==> src/rtl/trap_ctrl.sv <==
// rtl/trap_ctrl.sv - machine-mode trap/interrupt/MRET sequencer producing CSR update data and fetch redirects
module trap_ctrl #(
    parameter bit VECTORED_EN = 1'b1
) (
    input  logic        clk_i,
    input  logic        rst_i,
    input  logic        inst_valid_i,
    input  logic [31:0] pc_i,
    input  logic [5:0]  exc_i,
    input  logic [31:0] tval_i,
    input  logic        mret_i,
    input  logic [2:0]  irq_i,
    input  logic [31:0] mie_i,
    input  logic [31:0] mtvec_i,
    input  logic [31:0] mepc_i,
    output logic        we_exc_o,
    output logic [31:0] mcause_o,
    output logic [31:0] mepc_o,
    output logic [31:0] mtval_o,
    output logic [31:0] mstatus_o,
    output logic [31:0] mip_o,
    output logic        is_int_o,
    output logic        redirect_o,
    output logic [31:0] target_pc_o,
    output logic        stall_o
);

    typedef enum logic [1:0] {
        IDLE  = 2'd0,
        TRAP  = 2'd1,
        REDIR = 2'd2,
        RET   = 2'd3
    } state_t;

    state_t      state, state_next;
    logic [31:0] mcause_q, mepc_q, mtval_q, mstatus_q, mip_q;
    logic        is_int_q;

    logic        take_int, take_exc, take_ret;
    logic [3:0]  int_code;
    logic [3:0]  exc_cause;
    logic        exc_has_tval;
    logic [2:0]  irq_hit;

    logic unused_bits;
    assign unused_bits = ^{mie_i[31:12], mie_i[10:8], mie_i[6:4], mie_i[2:0], mepc_i[1:0]};

    // Ordered MEI, MSI, MTI so a plain priority scan gives the required precedence.
    assign irq_hit = {irq_i[2] & mie_i[11], irq_i[0] & mie_i[3], irq_i[1] & mie_i[7]}
                     & {3{mstatus_q[3]}};

    always_comb begin
        int_code = 4'd7;
        if (irq_hit[2])
            int_code = 4'd11;
        else if (irq_hit[1])
            int_code = 4'd3;
    end

    always_comb begin
        exc_cause    = 4'd0;
        exc_has_tval = 1'b0;
        if (exc_i[0]) begin
            exc_cause    = 4'd0;
            exc_has_tval = 1'b1;
        end else if (exc_i[1]) begin
            exc_cause    = 4'd2;
            exc_has_tval = 1'b1;
        end else if (exc_i[3]) begin
            exc_cause    = 4'd3;
        end else if (exc_i[2]) begin
            exc_cause    = 4'd11;
        end else if (exc_i[4]) begin
            exc_cause    = 4'd4;
            exc_has_tval = 1'b1;
        end else if (exc_i[5]) begin
            exc_cause    = 4'd6;
            exc_has_tval = 1'b1;
        end
    end

    always_comb begin
        state_next = state;
        take_int   = 1'b0;
        take_exc   = 1'b0;
        take_ret   = 1'b0;
        case (state)
            IDLE: begin
                if (inst_valid_i) begin
                    if (|irq_hit) begin
                        take_int   = 1'b1;
                        state_next = TRAP;
                    end else if (|exc_i) begin
                        take_exc   = 1'b1;
                        state_next = TRAP;
                    end else if (mret_i) begin
                        take_ret   = 1'b1;
                        state_next = RET;
                    end
                end
            end
            TRAP:    state_next = REDIR;
            REDIR:   state_next = IDLE;
            RET:     state_next = IDLE;
            default: state_next = IDLE;
        endcase
    end

    // mstatus is updated on the capture edge so the new value accompanies the strobe/redirect.
    always_ff @(posedge clk_i or posedge rst_i) begin
        if (rst_i) begin
            state     <= IDLE;
            mcause_q  <= 32'd0;
            mepc_q    <= 32'd0;
            mtval_q   <= 32'd0;
            mstatus_q <= 32'h0000_1800;
            mip_q     <= 32'd0;
            is_int_q  <= 1'b0;
        end else begin
            state <= state_next;
            mip_q <= {20'd0, irq_i[2], 3'd0, irq_i[1], 3'd0, irq_i[0], 3'd0};
            if (take_int || take_exc) begin
                mcause_q  <= take_int ? {1'b1, 27'd0, int_code} : {28'd0, exc_cause};
                mepc_q    <= pc_i;
                mtval_q   <= (take_exc && exc_has_tval) ? tval_i : 32'd0;
                is_int_q  <= take_int;
                mstatus_q <= {mstatus_q[31:13], 2'b11, mstatus_q[10:8], mstatus_q[3],
                              mstatus_q[6:4], 1'b0, mstatus_q[2:0]};
            end else if (take_ret) begin
                mstatus_q <= {mstatus_q[31:8], 1'b1, mstatus_q[6:4], mstatus_q[7],
                              mstatus_q[2:0]};
            end
        end
    end

    always_comb begin
        target_pc_o = 32'd0;
        if (state == REDIR) begin
            target_pc_o = {mtvec_i[31:2], 2'b00};
            if (VECTORED_EN && (mtvec_i[1:0] == 2'b01) && is_int_q)
                target_pc_o = {mtvec_i[31:2], 2'b00} + {26'd0, mcause_q[3:0], 2'b00};
        end else if (state == RET) begin
            target_pc_o = {mepc_i[31:2], 2'b00};
        end
    end

    assign we_exc_o   = (state == TRAP);
    assign redirect_o = (state == REDIR) || (state == RET);
    assign stall_o    = (state != IDLE);
    assign mcause_o   = mcause_q;
    assign mepc_o     = mepc_q;
    assign mtval_o    = mtval_q;
    assign mstatus_o  = mstatus_q;
    assign mip_o      = mip_q;
    assign is_int_o   = is_int_q;

endmodule

==> config.mk <==
export PLATFORM = asap7
export DESIGN_NAME = trap_ctrl
export DESIGN_NICKNAME = d
export VERILOG_FILES = /design/src/rtl/trap_ctrl.sv
export SDC_FILE = /design/constraint.sdc
export NUM_CORES = 1
export LEC_CHECK = 0
export BUFFER_PORTS_ARGS = -buffer_cell BUFx2_ASAP7_75t_R
export CAP_MARGIN = 20
export CORE_MARGIN = 1
export CORE_UTILIZATION = 45
export CORNER = BC
export DETAILED_ROUTE_END_ITERATION = 6
export PLACE_DENSITY = 0.87
export SETUP_SLACK_MARGIN = 30.0
export SLEW_MARGIN = 20
export SYNTH_ARGS = -nofsm -noshare
export SYNTH_HDL_FRONTEND = slang
export SYNTH_SLANG_ARGS = --single-unit
==> constraint.sdc <==
# times in ps, capacitances in fF
create_clock -name clk_i -period 300 [get_ports clk_i]
set_input_delay 45 -clock clk_i [delete_from_list [all_inputs] [get_ports clk_i]]
set_output_delay 45 -clock clk_i [all_outputs]
set_load 3 [all_outputs]
Word level (Yosys, flattened, before mapping)
Index checks and enable logic that the tools add are counted.
{ "totals": {"wordCells": 68, "reg_bits": 106, "output_inout_bits": 196, "inputBits": 173} }
{ "classes": {"n_bitwise": 4, "eq_ne": 6, "n_addsub": 1, "n_reduce_logical": 11, "muxes": 38} }
{ "op_table": {"columns": ["cell", "count"], "rows": [
  ["two-way mux 32 bit", 5],
  ["adder 32 x 6 -> 32 bit", 1],
  ["two-way mux 4 bit", 5],
  ["two-way mux 1 bit", 18],
  ["two-way mux 13 bit", 1],
  ["two-way mux 3 bit", 3],
  ["two-way mux 2 bit", 4],
  ["two-way mux 8 bit", 1],
  ["case mux 2 bit (3 select lines)", 1],
  ["OR reduction 6 bit", 1],
  ["== test 2 x 1 -> 1 bit (second input constant)", 2],
  ["== test 2 bit (second input constant)", 2],
  ["inequality test 4 bit (second input constant)", 1],
  ["nonzero test 2 bit", 2],
  ["bitwise AND 1 bit", 3],
  ["bitwise AND 3 bit", 1],
  ["OR reduction 3 bit", 1],
  ["logical AND 1 bit", 2],
  ["logical NOT 2 bit", 1],
  ["logical OR 1 bit", 2],
  ["inequality test 2 bit (second input constant)", 1],
  ["AND reduction 2 bit", 1],
  ["OR reduction 2 bit", 1]
]} }

Depth between registers and ports, before layout
Gate-level depths: netlist of run 1.
{ "logic_depth": {"word_depth": 8, "depth_mapped": 10, "mapped_depth_nobuf": 9} }

Worst setup path before layout of run 1
Ideal clock, no wire load.
{ "synth_path": {"path_kind": "register to output", "from": "register mcause_q[1] (netlist: mcause_o[1])", "to": "output target_pc_o[14]", "t_required_ps": 255.0, "path_buffers": 1, "path_slack_ps": 20.1, "stages_incl_launch_ff": 10, "arrival_ps": 234.9, "path_cell_list": "DFFASRHQNx1 -> INVx1 -> FAx1 -> INVx1 -> MAJx2 -> OA211x2 -> BUFx4f -> AND3x1 -> XOR2x2 -> OA211x2"} }
{ "synth_between": {"elab_chain_cells": 3} }
{ "synth_rtl": {"columns": ["element", "line", "source"], "rows": [
  ["from (decl)", "36", "logic [31:0] mcause_q, mepc_q, mtval_q, mstatus_q, mip_q;"],
  ["from (signal assigned)", "123", "mcause_q <= take_int ? {1'b1, 27'd0, int_code} : {28'd0, exc_cause};"],
  ["adder 32 x 6 -> 32 bit", "141", "target_pc_o = {mtvec_i[31:2], 2'b00} + {26'd0, mcause_q[3:0], 2'b00};"],
  ["two-way mux 32 bit", "140", "if (VECTORED_EN && (mtvec_i[1:0] == 2'b01) && is_int_q)"],
  ["two-way mux 32 bit", "138", "if (state == REDIR) begin"],
  ["to (decl)", "24", "output logic [31:0] target_pc_o,"]
]} }
No other way between the ends.

Worst setup path in the final report of run 1
{ "layout_path": {"from": "register mcause_q[0] (netlist: mcause_o[0])", "to": "output target_pc_o[26]"} }
Same word-level chain as after synthesis.

==> results of run 1 <==
state kept, by name (all words and copies together) (netlist names):
name / count
mepc_o: 32
state: 2
mtval_o: 32
mcause_o: 5
mstatus_o: 3
mip_o: 3
power groups by stage:
stage                     clock network [W]  logic, W  registers (W)
after CTS                          0.000265   0.00143       0.000659
after global routing               0.000276   0.00150       0.000664
final                              0.000261   0.00145       0.000657
after floorplan                           0  0.000995       0.000657
after global placement                    0   0.00132       0.000666
after detailed placement                  0   0.00133       0.000670
synthesized netlist by cell type (all sizes together), types with 2 or more instances:
master | number | area share [%]
OAI21 | 4 | 0.62
AND4 | 15 | 2.1
NOR2 | 5 | 0.66
AND2 | 51 | 6.0
AOI21 | 5 | 0.77
AO21 | 38 | 4.4
OR2 | 12 | 1.4
OA211 | 17 | 2.6
AO211 | 2 | 0.62
NAND2 | 14 | 1.6
INV | 99 | 5.8
BUF | 119 | 12
AND3 | 17 | 2.0
AO22 | 8 | 1.4
AOI211 | 2 | 0.46
OA21 | 20 | 2.7
DFFASRHQN | 77 | 39
XNOR2 | 6 | 1.3
XOR2 | 15 | 3.2
OR3 | 10 | 1.2
OR4 | 2 | 0.27
NOR3 | 3 | 0.64
AND5 | 9 | 1.6
AO32 | 38 | 5.9
OA31 | 3 | 0.87
metrics by stage:
stage                     utilization, %  cells  hold slack [ps]  TNS [ps]
after floorplan                        -    759             35.0         0
after global placement              58.4    996             44.9         0
after detailed placement            58.4    996             46.2         0
after CTS                           61.4   1026             7.72      -284
after global routing                61.7   1029             5.52      -457
final                               61.7   1029             8.12      -267
cells by family (layout without fill, tap and decap cells):
logic type / after synthesis / after routing / synth area share [%]
buffers and inverters: 218 / 392 / 17.8
AO/OA/AOI/OAI: 139 / 141 / 20.8
AND/OR/NAND/NOR: 139 / 139 / 17.6
flip-flops: 77 / 77 / 38.8
XOR/XNOR: 21 / 21 / 4.51
adder cells (fa/ha/maj): 2 / 2 / 0.445
other: 2 / 163 / 0.116
final cells by class:
type / count / area [sq um]
clock buffer: 12 / 1.40
clock inverter: 4 / 0.350
fill: 848 / 62.7
inverter: 99 / 4.45
multi-input combinational: 303 / 33.2
sequential: 77 / 29.2
tap: 94 / 2.74
tie: 163 / 7.13
timing repair buffer: 277 / 22.6
metal layers:
layer	share of wire [%]	vias to the layer above	track usage [%]
M7	0	-	0
M6	0	0	0
M5	6.5	0	4.53
M4	18	181	6.95
M3	45	670	20.2
M2	31	3331	22.3
M1	-	2423	-
worst max-delay path by stage:
stage and to:
2_1_floorplan target_pc_o[14], 3_3_place_gp target_pc_o[16], 3_5_place_dp target_pc_o[16], 4_1_cts target_pc_o[16], 5_1_grt target_pc_o[26], 6_report target_pc_o[26]
layout by cell type, fill, tap and decap left out, drive strengths merged, types with 9 or more instances in the layout:
master,synthesis,layout
XOR2,15,15
TIELO,1,86
AO21,38,38
AND5,9,9
BUF,119,289
INV,99,103
DFFASRHQN,77,77
AND2,51,51
TIEHI,1,77
OR2,12,12
AND3,17,17
OA211,17,19
AND4,15,15
OR3,10,10
OA21,20,20
NAND2,14,14
AO32,38,38
repair_timing:
item	in CTS	in global routing
gates resized for setup	54	8
gates cloned	2	0
setup buffers	9	3
hold buffers	3	0
endpoints found under the setup margin	30	31
pin swaps	46	21
endpoints found under the hold margin	3	0
critical path: stages, from the launching register on:
cell and delay, ps:
DFFASRHQNx1 43, INVx2 9, AND2x4 15, FAx1 16, INVx1 12, MAJx2 20, OA211x2 28, AND5x1 31
XOR2x2 25, OA21x2 16, BUFx6f 13
==> reports/metrics.csv, run 1 <==
stage,metric,value,unit
run_status,run_status,finished with violations,
run_status,failed_checks,negative setup slack,
routing,drt_wl_total,2080,microns
timing,final-setup-viol-count,21,
placement,post_dp_cell_area,95.6,sq um
timing,skew,2.75,ps
clock_tree,tritoncts_num_sinks,77,
setup_path,cp-startpoint,mcause_o[0]$_DFFE_PP0P_,
logic_synthesis,yosys_register_bits,77,
flow_run,maxCapViolCount,0,
routing,m3_length,943,microns
grt,combined_global_route_utilization_of_all_metal_layers,10.9,%
layout,final_net_count,1104,
grt,grt_pass1_wl,3130,microns
clock_tree,cts_htree_levels,3,
power,power.density,23400,mW/mm^2
timing,drv_slew,0,
power,leakagePower,52.5,nW
setup_path,r2r_cells,5,
power,portion_of_total_power_attributed_to_sequential_cells,27.7,%
min_path,worst_hold_check_path_type,in -> reg,
clock_tree,clk_path_buf_depth,2,
power,pwr-share-clk,11.0,%
setup_path,reg2reg_setup_slack,72,ps
logic_synthesis,yosys_most_used_dff,DFFASRHQNx1,
grt,grt_start_max_net_pins,46,
setup_path,worstSetupPathType,reg -> out,
logic_synthesis,asyncSetResetFlopFracSynth,100,%
power,switching_power,0.000942,W
logic_synthesis,synth.yosys.warnings,1,
layout,finalInstanceArea,101,sq um
setup_path,timing.critical_path.fanout_max,7,
die,initial_core_util,46.0,%
power,comb_power_share,61.2,%
placement,io_buffer_count,251,
power,swShare,39.8,%
power,internal_power,0.00143,W
placement,pre_cts_ws,4.85,ps
timing,max_slew.worst_pin.slew,154,ps
placement,gpl.final_weighted_congestion,0.595,
logic_synthesis,synth_seq_area_share,38.8,%
power,power,0.00237,W
layout,area_delta_synth_final,34.3,%
power,worst_ir_drop_vdd,4.34,mV
setup_path,worstReg2RegStart,state[1]$_DFFE_PP0P_,
min_path,timing.hold.worst.start,pc_i[18],
routing,num_vias,6605,
routing,detail_route.wirelength.m2,636,microns
min_path,min_to,mepc_o[18]$_DFFE_PP0P_,
logic_synthesis,synth_cell_types,43,
timing,hold_viol_final,0,
setup_path,crit_path_start_kind,flip-flop,
logic_synthesis,syn_inst,598,
timing,grt_setup_unrepaired,yes,
die,dieWidth,14.9,microns
clock_tree,cts_buffers,9,
routing,drt_pass1_iterations,4,
setup_path,cp.arrival,277,ps
timing,fmax,3110,MHz
routing,detail_route.drc_violations,0,
layout,layout-drive-gt1-share,46.5,%
routing,wl_per_cell,2.02,microns
clock_tree,clock_latency,46,ps
die,die-height,14.9,microns
setup_path,endpoint_of_the_most_critical_register_to_register_path,mepc_o[30]$_DFFE_PP0P_,
clock_tree,clock_transition_at_path_regs,19,ps
setup_path,critPathCaptureType,output port,
die,design.die.area,223,sq um
setup_path,cp_data_required_time,255,ps
routing,detailroute.wirelength.m4,366,microns
layout,insertedDiodeCount,0,
logic_synthesis,mapped_cell_area,75.3,sq um
clock_tree,tritoncts_clock_tree,built,
timing,maxSlewHeadroom,52.0,%
timing,fin_crit_sh,107,%
clock_tree,cts_root_buffer,BUFx4,
die,fp-row-count,47,
logic_synthesis,avgSynthCellArea,0.126,sq um
timing,post-route-min-period,322,ps
routing,viasPerCell,6.42,
grt,grt.overflow.total,0,
die,core_region_area,164,sq um
die,design.portCount,369,
routing,ant_nets,0,
min_path,min_path_cells,2,
timing,final.setup.worst_slack,-21.5,ps
routing,detail_route.iter0.violations,128,
placement,hpwl,1620,microns
grt,grt_pass1_vias,6198,
No activity file was read; power rests on OpenSTA's default activity.
==> run 2: changes to the inputs <==
--- a/config.mk
+++ b/config.mk
@@ -5,7 +5,7 @@
 export SDC_FILE = /design/constraint.sdc
 export NUM_CORES = 1
 export LEC_CHECK = 0
-export BUFFER_PORTS_ARGS = -buffer_cell BUFx2_ASAP7_75t_R
+export BUFFER_PORTS_ARGS = -buffer_cell BUFx4_ASAP7_75t_R
 export CAP_MARGIN = 20
 export CORE_MARGIN = 1
 export CORE_UTILIZATION = 45
@@ -13,6 +13,7 @@
 export DETAILED_ROUTE_END_ITERATION = 6
 export PLACE_DENSITY = 0.87
 export SETUP_SLACK_MARGIN = 30.0
+export SKIP_LAST_GASP = 1
 export SLEW_MARGIN = 20
 export SYNTH_ARGS = -nofsm -noshare
 export SYNTH_HDL_FRONTEND = slang
==> run 2 against run 1 <==
Compared with the run above: the flow still finishes with violations (negative setup slack); clock-buffer cell count down 2; routed wire length up 0.43%; sequential power about the same; combinational power up 7%; utilization up 3.7 points; register-to-register slack worse by 2 ps; maximum frequency up 0.11%; global-route usage up 0.19 points; die area unchanged; clock skew down 0.87 ps; critical endpoint is now target_pc_o[16]; largest cell class unchanged; highest routed layer unchanged.
==> reports/metrics.csv, run 2 (synthesized netlist as in run 1, its figures left out) <==
stage,metric,value,unit,change
run_status,run_status,finished with violations,,
run_status,failed_checks,negative setup slack,,
setup_path,cp.arrival,276,ps,about the same
grt,grt_start_max_net_pins,33,,-28%
setup_path,critPathCaptureType,output port,,
timing,maxSlewHeadroom,68.0,%,+16 points
timing,hold_viol_final,0,,unchanged
routing,wl_per_cell,2.03,microns,+0.43%
die,fp-row-count,47,,unchanged
placement,gpl.final_weighted_congestion,0.595,,about the same
die,design.portCount,369,,unchanged
clock_tree,tritoncts_num_sinks,77,,unchanged
die,initial_core_util,46.0,%,unchanged
power,worst_ir_drop_vdd,4.91,mV,+13%
clock_tree,cts_buffers,9,,unchanged
layout,finalInstanceArea,107,sq um,+6.0%
layout,fillCellCount,870,,+2.6%
die,dieWidth,14.9,microns,unchanged
power,power.density,22900,mW/mm^2,-2.4%
flow_run,maxCapViolCount,0,,unchanged
clock_tree,clock_latency,47,ps,about the same
setup_path,cp_data_required_time,255,ps,about the same
timing,drv_slew,0,,unchanged
clock_tree,cts_root_buffer,BUFx4,,
routing,drt_wl_total,2090,microns,+0.43%
timing,fmax,3110,MHz,+0.11%
setup_path,worstSetupPathType,reg -> out,,
grt,combined_global_route_utilization_of_all_metal_layers,11.1,%,+0.19 points
routing,detail_route.iter0.violations,147,,+15%
timing,grt_setup_unrepaired,yes,,
routing,drt_pass1_iterations,4,,unchanged
clock_tree,cts_htree_levels,3,,unchanged
layout,final_common_cell,BUFx4,,
timing,final.setup.worst_slack,-21.1,ps,+0.359 ps
routing,num_vias,6565,,-0.61%
layout,post-route-util,65.4,%,+3.7 points
layout,insertedDiodeCount,0,,unchanged
layout,layout-drive-gt1-share,47.0,%,+0.43 points
die,core_region_area,164,sq um,unchanged
layout,area_delta_synth_final,42.3,%,
setup_path,r2r_cells,6,,+1
timing,fin_crit_sh,107,%,-0.12 points
layout,seqCellArea,29.2,sq um,unchanged
power,leakagePower,58.8,nW,+12%
min_path,worst_hold_check_path_type,in -> reg,,
placement,hpwl,1680,microns,+4.3%
clock_tree,clock_transition_at_path_regs,21,ps,+2 ps
placement,io_buffer_count,251,,unchanged
layout,multi_input_comb_area,33.4,sq um,+0.61%
grt,grt_pass1_vias,6401,,+3.3%
routing,ant_nets,0,,unchanged
setup_path,crit_path_start_kind,flip-flop,,
grt,grt.overflow.total,0,,unchanged
routing,viasPerCell,6.38,,-0.61%
min_path,min_path_cells,2,,unchanged
timing,post-route-min-period,321,ps,-0.359 ps
layout,final_net_count,1104,,unchanged
clock_tree,clk_path_buf_depth,2,,unchanged
timing,final-setup-viol-count,21,,unchanged
placement,post_dp_cell_area,103,sq um,+7.7%
grt,grt_pass1_wl,3200,microns,+2.2%
setup_path,reg2reg_setup_slack,70,ps,-2 ps
routing,detail_route.drc_violations,0,,unchanged
die,design.die.area,223,sq um,unchanged
die,die-height,14.9,microns,unchanged
clock_tree,tritoncts_clock_tree,built,,
timing,max_slew.worst_pin.slew,102,ps,-51.4 ps
timing,setup_tns,-263,ps,+3.65 ps
timing,skew,1.88,ps,-0.875 ps
setup_path,timing.critical_path.fanout_max,7,,unchanged
layout,layout.cells.most_common_list,"243 x BUFx4, 92 x INVx1, 86 x TIELOx1",,
[run 2: cell types whose count changed in the layout (fill, tap and decap cells not counted)]
| cell | before | now |
|---|---|---|
| AND5x1 | 7 | 6 |
| BUFx8 | 1 | 0 |
| AO22x2 | 3 | 5 |
| BUFx2 | 225 | 4 |
| BUFx12 | 1 | 0 |
| BUFx3 | 24 | 22 |
| BUFx4 | 9 | 243 |
| INVx4 | 1 | 5 |
| BUFx6f | 27 | 16 |
| AO22x1 | 5 | 3 |
| INVx1 | 93 | 92 |
| INVx3 | 2 | 1 |
| AND5x2 | 2 | 3 |
[run 2: per-stage QoR]
| step | power [W] | instances | hold slack [ps] | worst slack (ps) |
|---|---|---|---|---|
| finish | 0.00245 | 1029 | 11.5 | -21.1 |
| global route | 0.00253 | 1029 | 8.96 | -29.6 |
| CTS | 0.00245 | 1027 | 0.213 | -24.9 |
| detailed placement | 0.00218 | 999 | 45.6 | 0.801 |
| global placement | 0.00216 | 999 | 45.9 | 2.25 |
| floorplan | 0.00165 | 759 | 35.0 | 31.0 |
[run 2: critical path, stage by stage, from the launching register on]
cell         delay (ps)
DFFASRHQNx1          44
INVx2                 9
AND2x4               15
FAx1                 15
INVx1                11
MAJx2                20
OA211x2              30
AND5x2               30
XOR2x2               25
OA21x2               16
BUFx6f               13
[run 2: path summary, 6_finish.rpt]
check / start / endpoint
min in group asynchronous: rst_i / mepc_o[26]$_DFFE_PP0P_
worst max register to register: state[1]$_DFFE_PP0P_ / mcause_o[3]$_DFFE_PP0P_
max in group asynchronous: rst_i / mtval_o[5]$_DFFE_PP0P_
worst min-delay path: irq_i[1] / mip_o[7]$_DFF_PP0_
worst min register to register: mtval_o[25]$_DFFE_PP0P_ / mtval_o[25]$_DFFE_PP0P_
worst max-delay path: mcause_o[0]$_DFFE_PP0P_ / target_pc_o[16]
[run 2: routing by layer]
metal / share of wire [%] / GRT usage (%) / routed length [microns]
M4: 18 / 7.37 / 366
M3: 44 / 20.4 / 926
M2: 31 / 22.1 / 643
M5: 7.3 / 5.17 / 153
M6: 0 / 0 / 0
M7: 0 / 0 / 0
[run 2: layout make-up]
type / count / area share, %
timing repair buffer: 277 / 26.7
tap: 94 / 2.56
multi-input combinational: 303 / 31.2
inverter: 99 / 4.18
tie: 163 / 6.66
sequential: 77 / 27.2
clock buffer: 10 / 0.926
clock inverter: 6 / 0.517
[run 2: power breakdown]
part,internal (W),switching (W)
combinational,0.000819,0.000734
clock,0.0000897,0.000150
sequential,0.000597,0.0000589
[run 2: timing repair]
item                                   in CTS  in global routing
resized for setup                          41                  4
cloned                                      2                  0
setup buffers                               8                  1
setup endpoints to repair                  31                 29
hold buffers                                2                  1
endpoints found under the hold margin       2                  1
pin swaps                                  40                 14
==> run 3: changes to the inputs <==
--- a/config.mk
+++ b/config.mk
@@ -5,13 +5,14 @@
 export SDC_FILE = /design/constraint.sdc
 export NUM_CORES = 1
 export LEC_CHECK = 0
+export ABC_AREA = 1
 export BUFFER_PORTS_ARGS = -buffer_cell BUFx4_ASAP7_75t_R
 export CAP_MARGIN = 20
 export CORE_MARGIN = 1
 export CORE_UTILIZATION = 45
 export CORNER = BC
 export DETAILED_ROUTE_END_ITERATION = 6
-export PLACE_DENSITY = 0.87
+export PLACE_DENSITY = 0.85
 export SETUP_SLACK_MARGIN = 30.0
 export SKIP_LAST_GASP = 1
 export SLEW_MARGIN = 20
==> run 3 against run 2 <==
Compared with the run above: the run still ends with negative setup slack unresolved; final cell count up 15%; maximum frequency about the same; first-iteration DRC count fell by 28%; die area grew 9.3%; final area increased by 12%; clock-buffer cell count increased by 2; setup slack gained 0.063 ps; combinational power up 6%; utilization up 0.24 points.
==> reports/metrics.csv, run 3 <==
stage,metric,value,unit,change
layout,layout.cells.non_filler,1187,,+15%
timing,fmax,3110,MHz,about the same
timing,drv_slew,0,,unchanged
routing,detail_route.wirelength.m2,698,microns,+8.6%
logic_synthesis,synth_seq_area_share,35.0,%,-3.8 points
grt,grt_pass1_vias,6931,,+8.3%
clock_tree,tritoncts_clock_tree,built,,
layout,layout.cells.most_common_list,"232 x BUFx4, 144 x INVx1, 86 x TIELOx1",,
setup_path,cell_chain_of_the_critical_path,NOR2x1 > FAx1 > INVx1 > NAND2x1 > BUFx3 > AOI211x1 > NAND3x1 > OAI21x1 > NAND2x1 > OAI21x1 > BUFx4f,,
layout,final_net_count,1256,,+14%
run_status,failed_checks,negative setup slack,,
timing,hold_viol_final,0,,unchanged
setup_path,timing.critical_path.slowest_stage_cell,DFFASRHQNx1,,
placement,gpl.final_weighted_congestion,0.585,,-1.8%
logic_synthesis,asyncSetResetFlopFracSynth,100,%,unchanged
die,design.portCount,369,,unchanged
clock_tree,cts_root_buffer,BUFx4,,
logic_synthesis,yosysTopAreaCell,DFFASRHQNx1,,
die,fp-row-count,50,,+6.4%
timing,grt_setup_unrepaired,yes,,
flow_run,maxCapViolCount,0,,unchanged
logic_synthesis,synth_top_area_share,35.0,%,-3.8 points
routing,detail_route.iter0.violations,106,,-28%
clock_tree,tritoncts_num_sinks,77,,unchanged
routing,ant_nets,0,,unchanged
logic_synthesis,synth_commonest_cells,"149 x INVx1, 104 x BUFx2, 77 x DFFASRHQNx1",,
layout,seqCellArea,29.2,sq um,unchanged
layout,insertedDiodeCount,0,,unchanged
setup_path,timing.critical_path.fanout_max,4,,-3
die,core_region_area,183,sq um,+12%
layout,multi_input_comb_area,40.4,sq um,+21%
die,dieWidth,15.6,microns,+4.5%
routing,detailroute.wirelength.m4,361,microns,-1.4%
timing,fin_crit_sh,107,%,about the same
clock_tree,clock_latency,47,ps,about the same
timing,max_slew.worst_pin.slew,87.1,ps,-15.2 ps
layout,area_delta_synth_final,44.1,%,
min_path,worst_hold_check_path_type,in -> reg,,
placement,hpwl,1810,microns,+7.5%
logic_synthesis,synthMostInstantiatedCell,INVx1,,
die,initial_core_util,45.6,%,-0.40 points
routing,wl_per_cell,1.88,microns,-7.3%
clock_tree,clock_transition_at_path_regs,20,ps,about the same
grt,grt.overflow.total,0,,unchanged
timing,final.setup.worst_slack,-21.1,ps,+0.0632 ps
logic_synthesis,avgSynthCellArea,0.116,sq um,-7.6%
routing,dr.max_layer_used,M5,,
clock_tree,clk_path_buf_depth,2,,unchanged
logic_synthesis,yosys_register_bits,77,,unchanged
clock_tree,cts_htree_levels,3,,unchanged
setup_path,cp_slowest_stage_delay,46,ps,+2 ps
placement,io_buffer_count,251,,unchanged
routing,detail_route.drc_violations,0,,unchanged
layout,finalInstanceArea,120,sq um,+12%
logic_synthesis,synth_cell_types,33,,-23%
timing,skew,2.90,ps,+1.02 ps
setup_path,critPathCaptureType,output port,,
routing,drt_pass1_iterations,4,,unchanged
logic_synthesis,synth.yosys.warnings,1,,unchanged
timing,maxSlewHeadroom,72.8,%,+4.7 points
routing,drt_wl_total,2240,microns,+7.0%
routing,num_vias,7207,,+9.8%
grt,combined_global_route_utilization_of_all_metal_layers,10.9,%,-0.24 points
grt,grt_pass1_wl,3420,microns,+6.9%
grt,grt_start_max_net_pins,37,,+12%
setup_path,worstSetupPathType,reg -> out,,
setup_path,crit_path_start_kind,flip-flop,,
logic_synthesis,yosys_most_used_dff,DFFASRHQNx1,,
power,leakagePower,65.5,nW,+11%
power,power.density,21700,mW/mm^2,-5.3%
setup_path,cp.arrival,276,ps,about the same
routing,m3_length,1020,microns,+9.8%
setup_path,cp_top_delay_family,simple AND/OR/NAND/NOR gates,,
power,worst_ir_drop_vdd,6.17,mV,+26%
layout,fillCellCount,950,,+9.2%
setup_path,critical_path_buf_inv_count,3,,unchanged
layout,final_common_cell,BUFx4,,
die,design.die.area,244,sq um,+9.3%
timing,post-route-min-period,321,ps,-0.0632 ps
die,die-height,15.6,microns,+4.5%
timing,final-setup-viol-count,17,,-19%
layout,layout-drive-gt1-share,37.4,%,-9.6 points
logic_synthesis,mapped_cell_area,83.4,sq um,+11%
logic_synthesis,post_synth_main_area_contributors,"DFFASRHQNx1 35%, BUFx2 9.1%, INVx1 7.8%",,
run_status,run_status,finished with violations,,
routing,viasPerCell,6.07,,-4.8%
clock_tree,cts_buffers,9,,unchanged
placement,post_dp_cell_area,113,sq um,+9.6%
placement,dpl.cell_count,1140,,+14%
logic_synthesis,syn_inst,717,,+20%
setup_path,cp_data_required_time,255,ps,about the same
-- run 3: per-layer routing --
metal  up-vias  global-route usage [%]
M1        2731                       -
M5           0                    4.65
M7           -                       0
M4         201                    6.65
M2        3661                    21.6
M6           0                       0
M3         614                    20.8
-- run 3: kinds of logic after synthesis --
| group | share of synthesized area, % |
|---|---|
| other | 0.105 |
| AO/OA/AOI/OAI | 20.8 |
| flip-flops | 35.0 |
| buffers and inverters | 18.5 |
| XOR/XNOR | 0.979 |
| adder cells (fa/ha/maj) | 0.245 |
| AND/OR/NAND/NOR | 24.4 |
-- run 3: layout make-up --
class                   instances  share of cell area (%)
multi-input cells             368                    33.7
repair buffers                305                    26.1
tie cells                     163                    5.94
inverters                     158                    6.05
clock inverters                 4                   0.279
well taps                     100                    2.43
flip-flops and latches         77                    24.3
clock buffers                  12                    1.21
-- run 3: power breakdown --
group | internal [W] | total, W | switching, W
combinational | 0.000807 | 0.00165 | 0.000846
sequential | 0.000587 | 0.000678 | 0.0000910
clock | 0.000129 | 0.000271 | 0.000142
-- run 3: worst paths after layout --
| path | startpoint | end | slack (ps) | cells after the start |
|---|---|---|---|---|
| max reg2reg | state[1]$_DFFE_PP0P_ | mepc_o[22]$_DFFE_PP0P_ | 45 | 9 |
| min reg2reg | mstatus_o[11]$_DFFE_PP1P_ | mstatus_o[11]$_DFFE_PP1P_ | 38 | 1 |
| max | mcause_o[0]$_DFFE_PP0P_ | target_pc_o[28] | -21 | 11 |
| min | tval_i[25] | mtval_o[25]$_DFFE_PP0P_ | 10 | 3 |
| max in group asynchronous | rst_i | mepc_o[5]$_DFFE_PP0P_ | 212 | 3 |
| min in group asynchronous | rst_i | mepc_o[27]$_DFFE_PP0P_ | 15 | 2 |
-- run 3: repair_timing --
item / 4_1_cts / 5_1_grt
setup buffers: 19 / 8
pin swaps: 48 / 44
setup endpoints to repair: 30 / 50
gates cloned: 1 / 0
endpoints found under the hold margin: 2 / 1
hold buffers: 2 / 1
gates resized for setup: 63 / 11
-- run 3: worst reg2reg max path, stage by stage (launching register included) --
cell and delay, ps:
DFFASRHQNx1 58, BUFx3 22, AND3x2 27, INVx1 9
NOR2x1 13, INVx2 8, AND2x4 18, INVx3 26
BUFx3 39, AO21x1 22
-- run 3: through the flow --
| step | TNS (ps) | hold slack (ps) | total power [W] | setup slack [ps] | util [%] |
|---|---|---|---|---|---|
| 3_3_place_gp | -13.6 | 37.3 | 0.00223 | -6.71 | 61.7 |
| 3_5_place_dp | -19.6 | 37.3 | 0.00224 | -8.40 | 61.7 |
| 5_1_grt | -417 | 8.10 | 0.00268 | -34.0 | 65.6 |
| 6_report | -181 | 10.1 | 0.00260 | -21.1 | 65.6 |
| 4_1_cts | -235 | 0.692 | 0.00259 | -25.5 | 64.9 |
| 2_1_floorplan | 0 | 35.0 | 0.00170 | 15.0 | - |
